`config.mk`:
```
export PLATFORM = asap7
export DESIGN_NAME = prog_loader
export DESIGN_NICKNAME = d
export VERILOG_FILES = /design/src/rtl/prog_loader.sv
export SDC_FILE = /design/constraint.sdc
export NUM_CORES = 1
export LEC_CHECK = 0
export ABC_AREA = 1
export CAP_MARGIN = 20
export CORE_UTILIZATION = 55
export CORNER = TC
export CTS_CLUSTER_DIAMETER = 40
export DETAILED_ROUTE_END_ITERATION = 12
export DONT_BUFFER_PORTS = 1
export PLACE_DENSITY = 0.79
export SLEW_MARGIN = 20
export SYNTH_ARGS = -nofsm -noshare
export SYNTH_HDL_FRONTEND = slang
export SYNTH_SLANG_ARGS = --single-unit
```
`constraint.sdc`:
```
# times in ps, capacitances in fF
create_clock -name CLK -period 333 [get_ports CLK]
set_input_delay 16.65 -clock CLK [delete_from_list [all_inputs] [get_ports CLK]]
set_output_delay 16.65 -clock CLK [all_outputs]
set_load 0.5 [all_outputs]
```
`src/rtl/prog_loader.sv`:
```
// Loads a byte-streamed program into instruction memory with the CPU held in reset,
// then releases the CPU and counts run cycles until it reports halted.
module prog_loader #(
  parameter int INSTR_W = 16,
  parameter int ADDR_W  = 8,
  parameter int CYC_W   = 16
) (
  input  logic               CLK,
  input  logic               RST,
  input  logic               start,
  input  logic [ADDR_W:0]    num_instr,
  input  logic               in_valid,
  input  logic [7:0]         in_data,
  output logic               in_ready,
  output logic               mem_we,
  output logic [ADDR_W-1:0]  mem_addr,
  output logic [INSTR_W-1:0] mem_wdata,
  output logic               cpu_rst,
  input  logic               halted,
  output logic               busy,
  output logic               done,
  output logic               err,
  output logic [CYC_W-1:0]   run_cycles
);

  typedef enum logic [2:0] {
    IDLE    = 3'd0,
    LOAD_LO = 3'd1,
    LOAD_HI = 3'd2,
    WRITE   = 3'd3,
    RUN     = 3'd4,
    DONE    = 3'd5
  } state_t;

  localparam logic [ADDR_W:0] DEPTH_N = {1'b1, {ADDR_W{1'b0}}};
  localparam logic [ADDR_W:0] ONE_N   = {{ADDR_W{1'b0}}, 1'b1};

  state_t               state, state_n;
  logic [ADDR_W:0]      n_lat;
  logic [ADDR_W-1:0]    cnt;
  logic [7:0]           lo_byte, hi_byte;
  logic [ADDR_W-1:0]    last_addr;
  logic [INSTR_W-1:0]   last_wdata;
  logic [CYC_W-1:0]     run_cnt;
  logic                 err_q;

  logic n_ok;
  logic last_word;
  logic accept_start;
  logic reject_start;

  assign n_ok      = (num_instr != '0) && (num_instr <= DEPTH_N);
  assign last_word = ({1'b0, cnt} == (n_lat - ONE_N));

  always_comb begin
    state_n      = state;
    in_ready     = 1'b0;
    mem_we       = 1'b0;
    cpu_rst      = 1'b1;
    busy         = 1'b0;
    done         = 1'b0;
    accept_start = 1'b0;
    reject_start = 1'b0;
    case (state)
      IDLE: begin
        if (start) begin
          if (n_ok) begin
            accept_start = 1'b1;
            state_n      = LOAD_LO;
          end else begin
            reject_start = 1'b1;
          end
        end
      end
      DONE: begin
        cpu_rst = 1'b0;
        done    = 1'b1;
        if (start) begin
          if (n_ok) begin
            accept_start = 1'b1;
            state_n      = LOAD_LO;
          end else begin
            reject_start = 1'b1;
            state_n      = IDLE;
          end
        end
      end
      LOAD_LO: begin
        in_ready = 1'b1;
        busy     = 1'b1;
        if (in_valid) state_n = LOAD_HI;
      end
      LOAD_HI: begin
        in_ready = 1'b1;
        busy     = 1'b1;
        if (in_valid) state_n = WRITE;
      end
      WRITE: begin
        mem_we  = 1'b1;
        busy    = 1'b1;
        state_n = last_word ? RUN : LOAD_LO;
      end
      RUN: begin
        cpu_rst = 1'b0;
        busy    = 1'b1;
        if (halted) state_n = DONE;
      end
      default: state_n = IDLE;
    endcase
  end

  always_ff @(posedge CLK) begin
    if (RST) begin
      state <= IDLE;
    end else begin
      state <= state_n;
    end
  end

  // Datapath registers; memory contents are outside this block and survive RST.
  always_ff @(posedge CLK) begin
    if (RST) begin
      n_lat      <= '0;
      cnt        <= '0;
      lo_byte    <= '0;
      hi_byte    <= '0;
      last_addr  <= '0;
      last_wdata <= '0;
      run_cnt    <= '0;
      err_q      <= 1'b0;
    end else begin
      if (accept_start) begin
        n_lat   <= num_instr;
        cnt     <= '0;
        run_cnt <= '0;
        err_q   <= 1'b0;
      end else if (reject_start) begin
        err_q <= 1'b1;
      end
      if (state == LOAD_LO && in_valid) lo_byte <= in_data;
      if (state == LOAD_HI && in_valid) hi_byte <= in_data;
      if (state == WRITE) begin
        last_addr  <= cnt;
        last_wdata <= {hi_byte, lo_byte};
        if (!last_word) cnt <= cnt + 1'b1;
      end
      if (state == RUN && run_cnt != '1) run_cnt <= run_cnt + 1'b1;
    end
  end

  // Address/data are live during WRITE and otherwise show the last word written.
  assign mem_addr   = (state == WRITE) ? cnt : last_addr;
  assign mem_wdata  = (state == WRITE) ? {hi_byte, lo_byte} : last_wdata;
  assign err        = err_q;
  assign run_cycles = run_cnt;

endmodule

```
== Yosys cells after proc, flatten, opt, wreduce, memory -nomap -nowiden ==
Cells that the tools add are included.

* Add/sub/neg operators: 3
* Magnitude comparators: 1
* Equality and inequality tests: 13
* Mux-type cells: 27
* Reduce and logical (&&, ||, !) cells: 13

{| class="wikitable"
|+ Operator list
! operator !! number
|-
| two-way mux 16 bit || 3
|-
| two-way mux 8 bit || 4
|-
| two-way mux 3 bit || 7
|-
| one-hot mux 3 bit (6 select lines) || 1
|-
| adder 16 x 1 -> 16 bit, second input constant || 1
|-
| != test 16 bit, second input constant || 1
|-
| two-way mux 1 bit || 12
|-
| != test 2 bit, second input constant || 6
|-
| == test 8 x 9 -> 1 bit || 1
|-
| less-or-equal comparator 9 bit, second input constant || 1
|-
| nonzero test 9 bit || 1
|-
| subtractor 9 x 1 -> 9 bit, second input constant || 1
|-
| adder 8 x 1 -> 8 bit, second input constant || 1
|-
| OR reduction 2 bit || 4
|-
| == test 3 x 2 -> 1 bit, second input constant || 2
|-
| == test 3 bit, second input constant || 2
|-
| AND reduction 6 bit || 1
|-
| logical AND 1 bit || 4
|-
| OR reduction 4 bit || 1
|-
| == test 3 x 1 -> 1 bit, second input constant || 1
|-
| logical NOT 3 bit || 1
|-
| nonzero test 2 bit || 1
|}

* Bits in registers: 77
* Output and inout port bits: 46
* Word-level logic and storage cells: 66

== Depth between registers and ports, before layout ==
Gate-level depths: netlist (run 1).

* Word-level depth: 8
* Gate-level depth with buffers: 12

== Least setup slack after synthesis (run 1) ==
OpenSTA, ideal clock, no wires.

* Path type: register to register
* Start point: register run_cnt[0] (netlist: run_cycles[0])
* End point: register run_cnt[3] (netlist: run_cycles[3])
* Arrival: 306.2 ps
* Setup slack: 5.3 ps
* Cell stages (with the launch flop): 11
* Buffers on the path: 1
* Cells stage by stage: DFFHQNx1 > NOR2x2 > NAND2x1 > NOR2x2 > NAND3x1 > NOR2x2 > NAND3x1 > AND2x2 > BUFx4f > NAND2x1 > AOI21x1

* Cells in the longest elaborated chain, start to end: 3
* Elaborated cells between the ends (all ways): 5
* Those cells by class: 1 x add/sub; 1 x eq/ne; 1 x mux; 2 x reduce/logical

{| class="wikitable"
|+ RTL lines
! item !! line !! text
|-
| start, declared || 44 || <nowiki>logic [CYC_W-1:0] run_cnt;</nowiki>
|-
| start signal, assigned || 147 || <nowiki>if (state == RUN && run_cnt != '1) run_cnt <= run_cnt + 1'b1;</nowiki>
|-
| parallel branches: the longest is 3 deep, another holds adder 16 x 1 -> 16 bit || n/a ||
|}

Several ways; the timed one is not identified.
A chain may end at the register's enable or synchronous reset.

== Final worst setup path (run 1) ==
* Start point: register n_lat[0]
* End point: register cnt[3]

* Cells in the longest elaborated chain, start to end: 4

{| class="wikitable"
|+ RTL lines
! item !! line !! text
|-
| start, declared || 39 || <nowiki>logic [ADDR_W:0] n_lat;</nowiki>
|-
| start signal, assigned || 133 || <nowiki>n_lat <= num_instr;</nowiki>
|-
| subtractor 9 x 1 -> 9 bit || 53 || <nowiki>assign last_word = ({1'b0, cnt} == (n_lat - ONE_N));</nowiki>
|-
| == test 8 x 9 -> 1 bit || 53 ||
|-
| two-way mux 8 bit || 145 || <nowiki>if (!last_word) cnt <= cnt + 1'b1;</nowiki>
|-
| two-way mux 8 bit || 142 || <nowiki>if (state == WRITE) begin</nowiki>
|-
| end signal, assigned || 145 ||
|-
| end, declared || 40 || <nowiki>logic [ADDR_W-1:0] cnt;</nowiki>
|}

Every way passes these cells.

==> results of run 1 <==
## report_power, final
group          internal (uW)  total, uW  switching (uW)
registers                325        348            23.6
clock network            121        239             119
logic                    163        394             231
total                    609        982             373
## worst max-delay path: stages (launching register included)
cell and delay (ps):
DFFHQNx2 73, BUFx3 28, NAND3x1 26, NOR2x1 23
AOI21x1 22, NOR2x1 17, XOR2x2 35, NOR2x1 13
AOI21x1 17, BUFx6f 24, NAND2x1 12, AOI21x1 13
## sequential cells by signal (all words and copies together) (netlist names)
register    flops
run_cycles     16
state           3
lo_byte         8
last_wdata     16
err             1
n_lat           9
last_addr       8
hi_byte         8
cnt             8
## layout by cell type (no fill, tap or decap), types with 15 or more instances in the layout
cell       n
NOR2x1    44
INVx1     54
BUFx2     66
AND2x2    39
OA211x2   20
XOR2x2    15
AO21x1    33
BUFx3     34
NAND2x1   66
AOI21x1   38
DFFHQNx1  73
OAI21x1   32
## stage by stage
step                      hold WS [ps]  total power, uW  worst slack, ps  cell area, sq um
after floorplan                  36.05            668.4            5.298             63.79
after CTS                       -59.32            963.9           0.5267             74.75
after global placement           14.16            702.6           -4.931             66.51
after global routing            -61.60             1011          -0.3738             75.86
final                           -58.17            981.9            12.01             75.86
after detailed placement         14.72            709.9           -11.14             66.51
## per-layer routing
layer  wire (um)  global-route usage [%]  part of all wire (%)
M6             0                       0                     0
M3           616                   19.06                    50
M5            47                   2.985                   3.8
M7             0                       0                     0
M2           455                   19.34                    37
M4           113                   3.401                   9.2
## logic make-up (layout without fill, tap and decap cells)
group	count (synthesis)	after routing	synth area share, %
buf+inv	84	179	7.406
simple gates	198	198	29.69
flops	77	77	35.20
xor+xnor	17	17	4.274
compound gates	138	138	23.43
## what timing repair did
action | in CTS | in global routing
hold buffers | 64 | 2
hold endpoints to repair | 51 | 20
setup buffers | 1 | 8
endpoints found under the setup margin | 47 | 49
resized for setup | 6 | 7
pin swaps | 1 | 2
## synthesized netlist by cell type, drive strengths merged
cell | n | area [sq um]
DFFHQN | 77 | 22.45
NAND2 | 71 | 6.444
INV | 60 | 2.726
NOR2 | 51 | 4.811
AND2 | 41 | 3.645
AOI21 | 38 | 4.432
AO21 | 33 | 2.887
OAI21 | 32 | 3.732
BUF | 24 | 1.997
OA211 | 20 | 2.333
XOR2 | 15 | 2.406
OA21 | 14 | 1.429
OR3 | 11 | 0.9623
AND3 | 9 | 0.7873
NAND3 | 8 | 1.283
NOR3 | 5 | 0.8019
OR4 | 2 | 0.2041
XNOR2 | 2 | 0.3208
AO22 | 1 | 0.1312
## layout make-up
type / count / area [sq um] / area share [%]
tap: 78 / 2.274 / 2.998
timing repair buffer: 103 / 8.165 / 10.76
multi-input combinational: 353 / 36.92 / 48.66
clock buffer: 11 / 1.793 / 2.364
sequential: 77 / 22.51 / 29.68
inverter: 60 / 2.741 / 3.613
clock inverter: 5 / 1.458 / 1.922
## worst paths after layout
check | slack [ps] | endpoint | cells past startpoint
worst max-delay path | 12 | cnt[3] | 11
worst min-delay path | -58 | run_cycles[9] | 1
worst max register to register | 12 | cnt[3] | 11
worst min register to register | 71 | last_wdata[8] | 2
==> results.py, run 1 <==
metrics = {
    "clock_tree": {
        "clk_pin_slew_worst_paths_ps": 29,
        "clk_latency_ps": 66,
        "root_buffer": "BUFx4",
        "cts_tree": "built",
        "clk_path_buf_depth": 2,
        "numCtsBuffers": 9,
        "clock-sinks": 77,
        "h-tree-depth": 3,
    },
    "power_and_ir_drop": {
        "powerDensity_nw_per_um2": 12940,
        "irDropWorstVdd_uv": 4816,
        "leakage_uw": 0.07212,
    },
    "detailed_routing": {
        "drt-pass1-iter-count": 4,
        "route.detailed.drc": 0,
        "drtIter0Drc": 70,
        "vias_per_cell": 6.591,
        "drt-wirelength-per-cell_um": 1.793,
        "vias": 4528,
        "wl_mm": 1.232,
        "ant_nets": 0,
    },
    "placement": {
        "routabilityCongestion": 0.5279,
        "port_buffers": 0,
        "dp_hpwl_um": 851.6,
        "place_inst": 596,
    },
    "synth": {
        "synth_cell_types": 27,
        "syn-num-nets": 536,
        "synth_warnings": 1,
        "syn_area_sq_um": 63.79,
        "seq_area_frac_synth_pct": 35.20,
        "synth.ff_latch_count": 77,
        "syn_avg_cell_area_sq_um": 0.1241,
        "synth_cells": 514,
    },
    "sta": {
        "max_slew_margin_pct": 57.48,
        "fin_crit_sh_pct": 96.39,
        "drv_slew": 0,
        "hold_ws_ps": -58.17,
        "finClkSkew_ps": 4.858,
        "tns_ps": 0,
        "fmax_mhz": 3115,
        "finalSetupViolations": 0,
        "min_period_ps": 321.0,
        "worstMarginPinSlew_ps": 136.1,
        "hold_violations": 18,
    },
    "cells_and_area": {
        "final_core_util_pct": 67.38,
        "final_net_count": 626,
        "fillers": 511,
        "layout-drive-gt1-share_pct": 38.42,
        "final_cells": 687,
        "diodes": 0,
        "areaGrowthSynthToFinish_pct": 18.92,
    },
    "floorplan": {
        "ioPinCount": 68,
        "die_w_um": 12.77,
        "floorplan.initialDensity_pct": 56.66,
        "rows": 39,
        "design.core.area_sq_um": 112.6,
        "die_area_sq_um": 163.0,
        "die-height_um": 12.77,
    },
    "outcome": {
        "violations": "hold timing",
        "status": "finished, violations left",
    },
    "grt": {
        "grt_pass1_wl_mm": 1.973,
        "grt_use_total_pct": 9.180,
        "grt_max_degree": 46,
        "grt_pass1_vias": 4244,
        "gr-total-overflow": 0,
    },
    "critical_path": {
        "crit_type": "reg -> reg",
        "crit_path_start": "n_lat[0]",
        "critPathMaxFanout": 9,
        "required_ps": 385,
        "r2r-start": "n_lat[0]",
        "cp.arrival_ps": 373,
        "crit_path_end_kind": "flop",
        "start_kind": "flop",
    },
    "hold_path": {
        "min-delay-path-class": "in -> reg",
        "min-delay-start": "RST",
    },
    "job": {
        "max_cap_viol_count": 0,
    },
}
No activity file was read; power rests on OpenSTA's default activity.
==> inputs of run 2 (changes only) <==
- CORE_UTILIZATION: 55 -> 30
- CTS_CLUSTER_SIZE: not set -> 14
- PLACE_DENSITY: 0.79 -> 0.51
==> run 2 against run 1 <==
The flow now finishes without violations; highest routed layer unchanged; sequential cell count unchanged; non-clock buffer count down 7; register-to-register slack better by 5 ps; sequential share of layout area up 0.31 points; clock-buffer cell count down 2; first-iteration DRC count up 21%.
==> results.py, run 2 (same netlist as run 1, synthesis figures left out) <==
metrics = {
    "critical_path": {
        "start_kind": "flop",
        "crit_type": "reg -> out",
        "crit_path_start": "state[1]",
        "required_ps": 316,
        "crit_path_end_kind": "output port",
        "r2r-start": "n_lat[0]",
        "cp.arrival_ps": 300,
        "critPathMaxFanout": 10,
    },
    "detailed_routing": {
        "route.detailed.drc": 0,
        "ant_nets": 0,
        "vias": 4387,
        "drt-pass1-iter-count": 4,
        "drt-wirelength-per-cell_um": 1.863,
        "wl_mm": 1.319,
        "vias_per_cell": 6.196,
        "drtIter0Drc": 85,
    },
    "sta": {
        "fmax_mhz": 3154,
        "hold_ws_ps": 4.363,
        "drv_slew": 0,
        "hold_violations": 0,
        "rsz0062_at_grt": "no",
        "worstMarginPinSlew_ps": 152.5,
        "min_period_ps": 317.1,
        "max_slew_margin_pct": 52.35,
        "fin_crit_sh_pct": 95.22,
        "tns_ps": 0,
        "finalSetupViolations": 0,
        "finClkSkew_ps": 4.329,
    },
    "clock_tree": {
        "h-tree-depth": 3,
        "numCtsBuffers": 9,
        "root_buffer": "BUFx4",
        "clk_path_buf_depth": 2,
        "clk_latency_ps": 66,
        "cts_tree": "built",
        "clk_pin_slew_worst_paths_ps": 28,
        "clock-sinks": 77,
    },
    "placement": {
        "place_inst": 628,
        "dp_hpwl_um": 955.1,
        "port_buffers": 0,
        "routabilityCongestion": 0.5323,
        "dpl-instance-area_sq_um": 67.68,
    },
    "power_and_ir_drop": {
        "irDropWorstVdd_uv": 2554,
        "powerDensity_nw_per_um2": 12330,
        "leakage_uw": 0.06968,
    },
    "cells_and_area": {
        "final-seq-area_sq_um": 22.50,
        "diodes": 0,
        "multiInputGateArea_sq_um": 36.86,
        "final_cell_mix": "DFFHQNx1 (74), NAND2x1 (67), BUFx2 (55)",
        "layout_commonest_cell": "DFFHQNx1",
        "final_cells": 708,
        "final_net_count": 619,
        "finalInstanceArea_sq_um": 75.03,
        "layout-drive-gt1-share_pct": 37.54,
        "areaGrowthSynthToFinish_pct": 17.62,
        "final_core_util_pct": 36.09,
        "fillers": 1009,
    },
    "hold_path": {
        "min-delay-start": "num_instr[8]",
        "min-delay-path-class": "in -> reg",
    },
    "grt": {
        "grt_pass1_wl_mm": 2.095,
        "grt_use_total_pct": 5.878,
        "grt_pass1_vias": 4363,
        "grt_max_degree": 47,
        "gr-total-overflow": 0,
    },
    "floorplan": {
        "rows": 53,
        "die-height_um": 16.58,
        "die_w_um": 16.58,
        "floorplan.initialDensity_pct": 30.69,
        "ioPinCount": 68,
        "die_area_sq_um": 274.9,
        "design.core.area_sq_um": 207.9,
    },
    "job": {
        "max_cap_viol_count": 0,
    },
    "outcome": {
        "status": "complete, no violations",
    },
}
-- run 2: changes by cell type in the layout (fill, tap and decap cells not counted), moves of 2 or more --
cell	before	now
CKINVDCx6p67	2	0
BUFx4f	1	3
INVx3	2	4
INVx5	0	2
BUFx3	34	36
BUFx24	2	0
BUFx2	66	55
-- run 2: per-layer routing --
metal  global-route usage (%)  wire (um)  up-vias
M2                      12.09        503     2324
M7                          0          0        -
M3                      11.70        644      187
M6                          0          0        0
M5                      2.054         50        0
M4                      2.870        121       54
M1                          -          -     1822
-- run 2: layout make-up --
class,instances,share of cell area (%)
clock buffer,9,1.224
clock inverter,7,1.477
inverter,60,3.673
multi-input combinational,353,49.13
sequential,77,29.98
tap,106,4.120
timing repair buffer,96,10.40
-- run 2: final timing paths --
path,end,slack (ps),cells after the start
max,mem_wdata[14],16,6
min,n_lat[8],4,4
max reg2reg,cnt[0],17,12
min reg2reg,run_cycles[10],66,2
-- run 2: power breakdown --
part | total (uW) | switching [uW] | internal, uW
Sequential | 346 | 21.0 | 325
Clock | 176 | 115 | 61.7
Combinational | 403 | 234 | 169
-- run 2: worst max-delay path, stage by stage (launching register included) --
cell,delay (ps)
DFFHQNx2,69
INVx2,24
AND3x1,40
INVx1,24
BUFx4f,33
OAI21x1,21
BUFx3,21
-- run 2: timing repair --
item,in CTS,in global routing
endpoints found under the setup margin,33,25
hold buffers,51,4
resized for setup,6,6
pin swaps,1,1
setup buffers,5,4
hold endpoints to repair,51,4
-- run 2: metrics by stage --
stage | power (uW) | setup WS (ps)
6_report | 925.2 | 15.90
5_1_grt | 960.5 | 2.206
4_1_cts | 915.7 | 0.6001
3_5_place_dp | 717.3 | -4.217
3_3_place_gp | 714.4 | 1.832
2_1_floorplan | 668.4 | 5.298
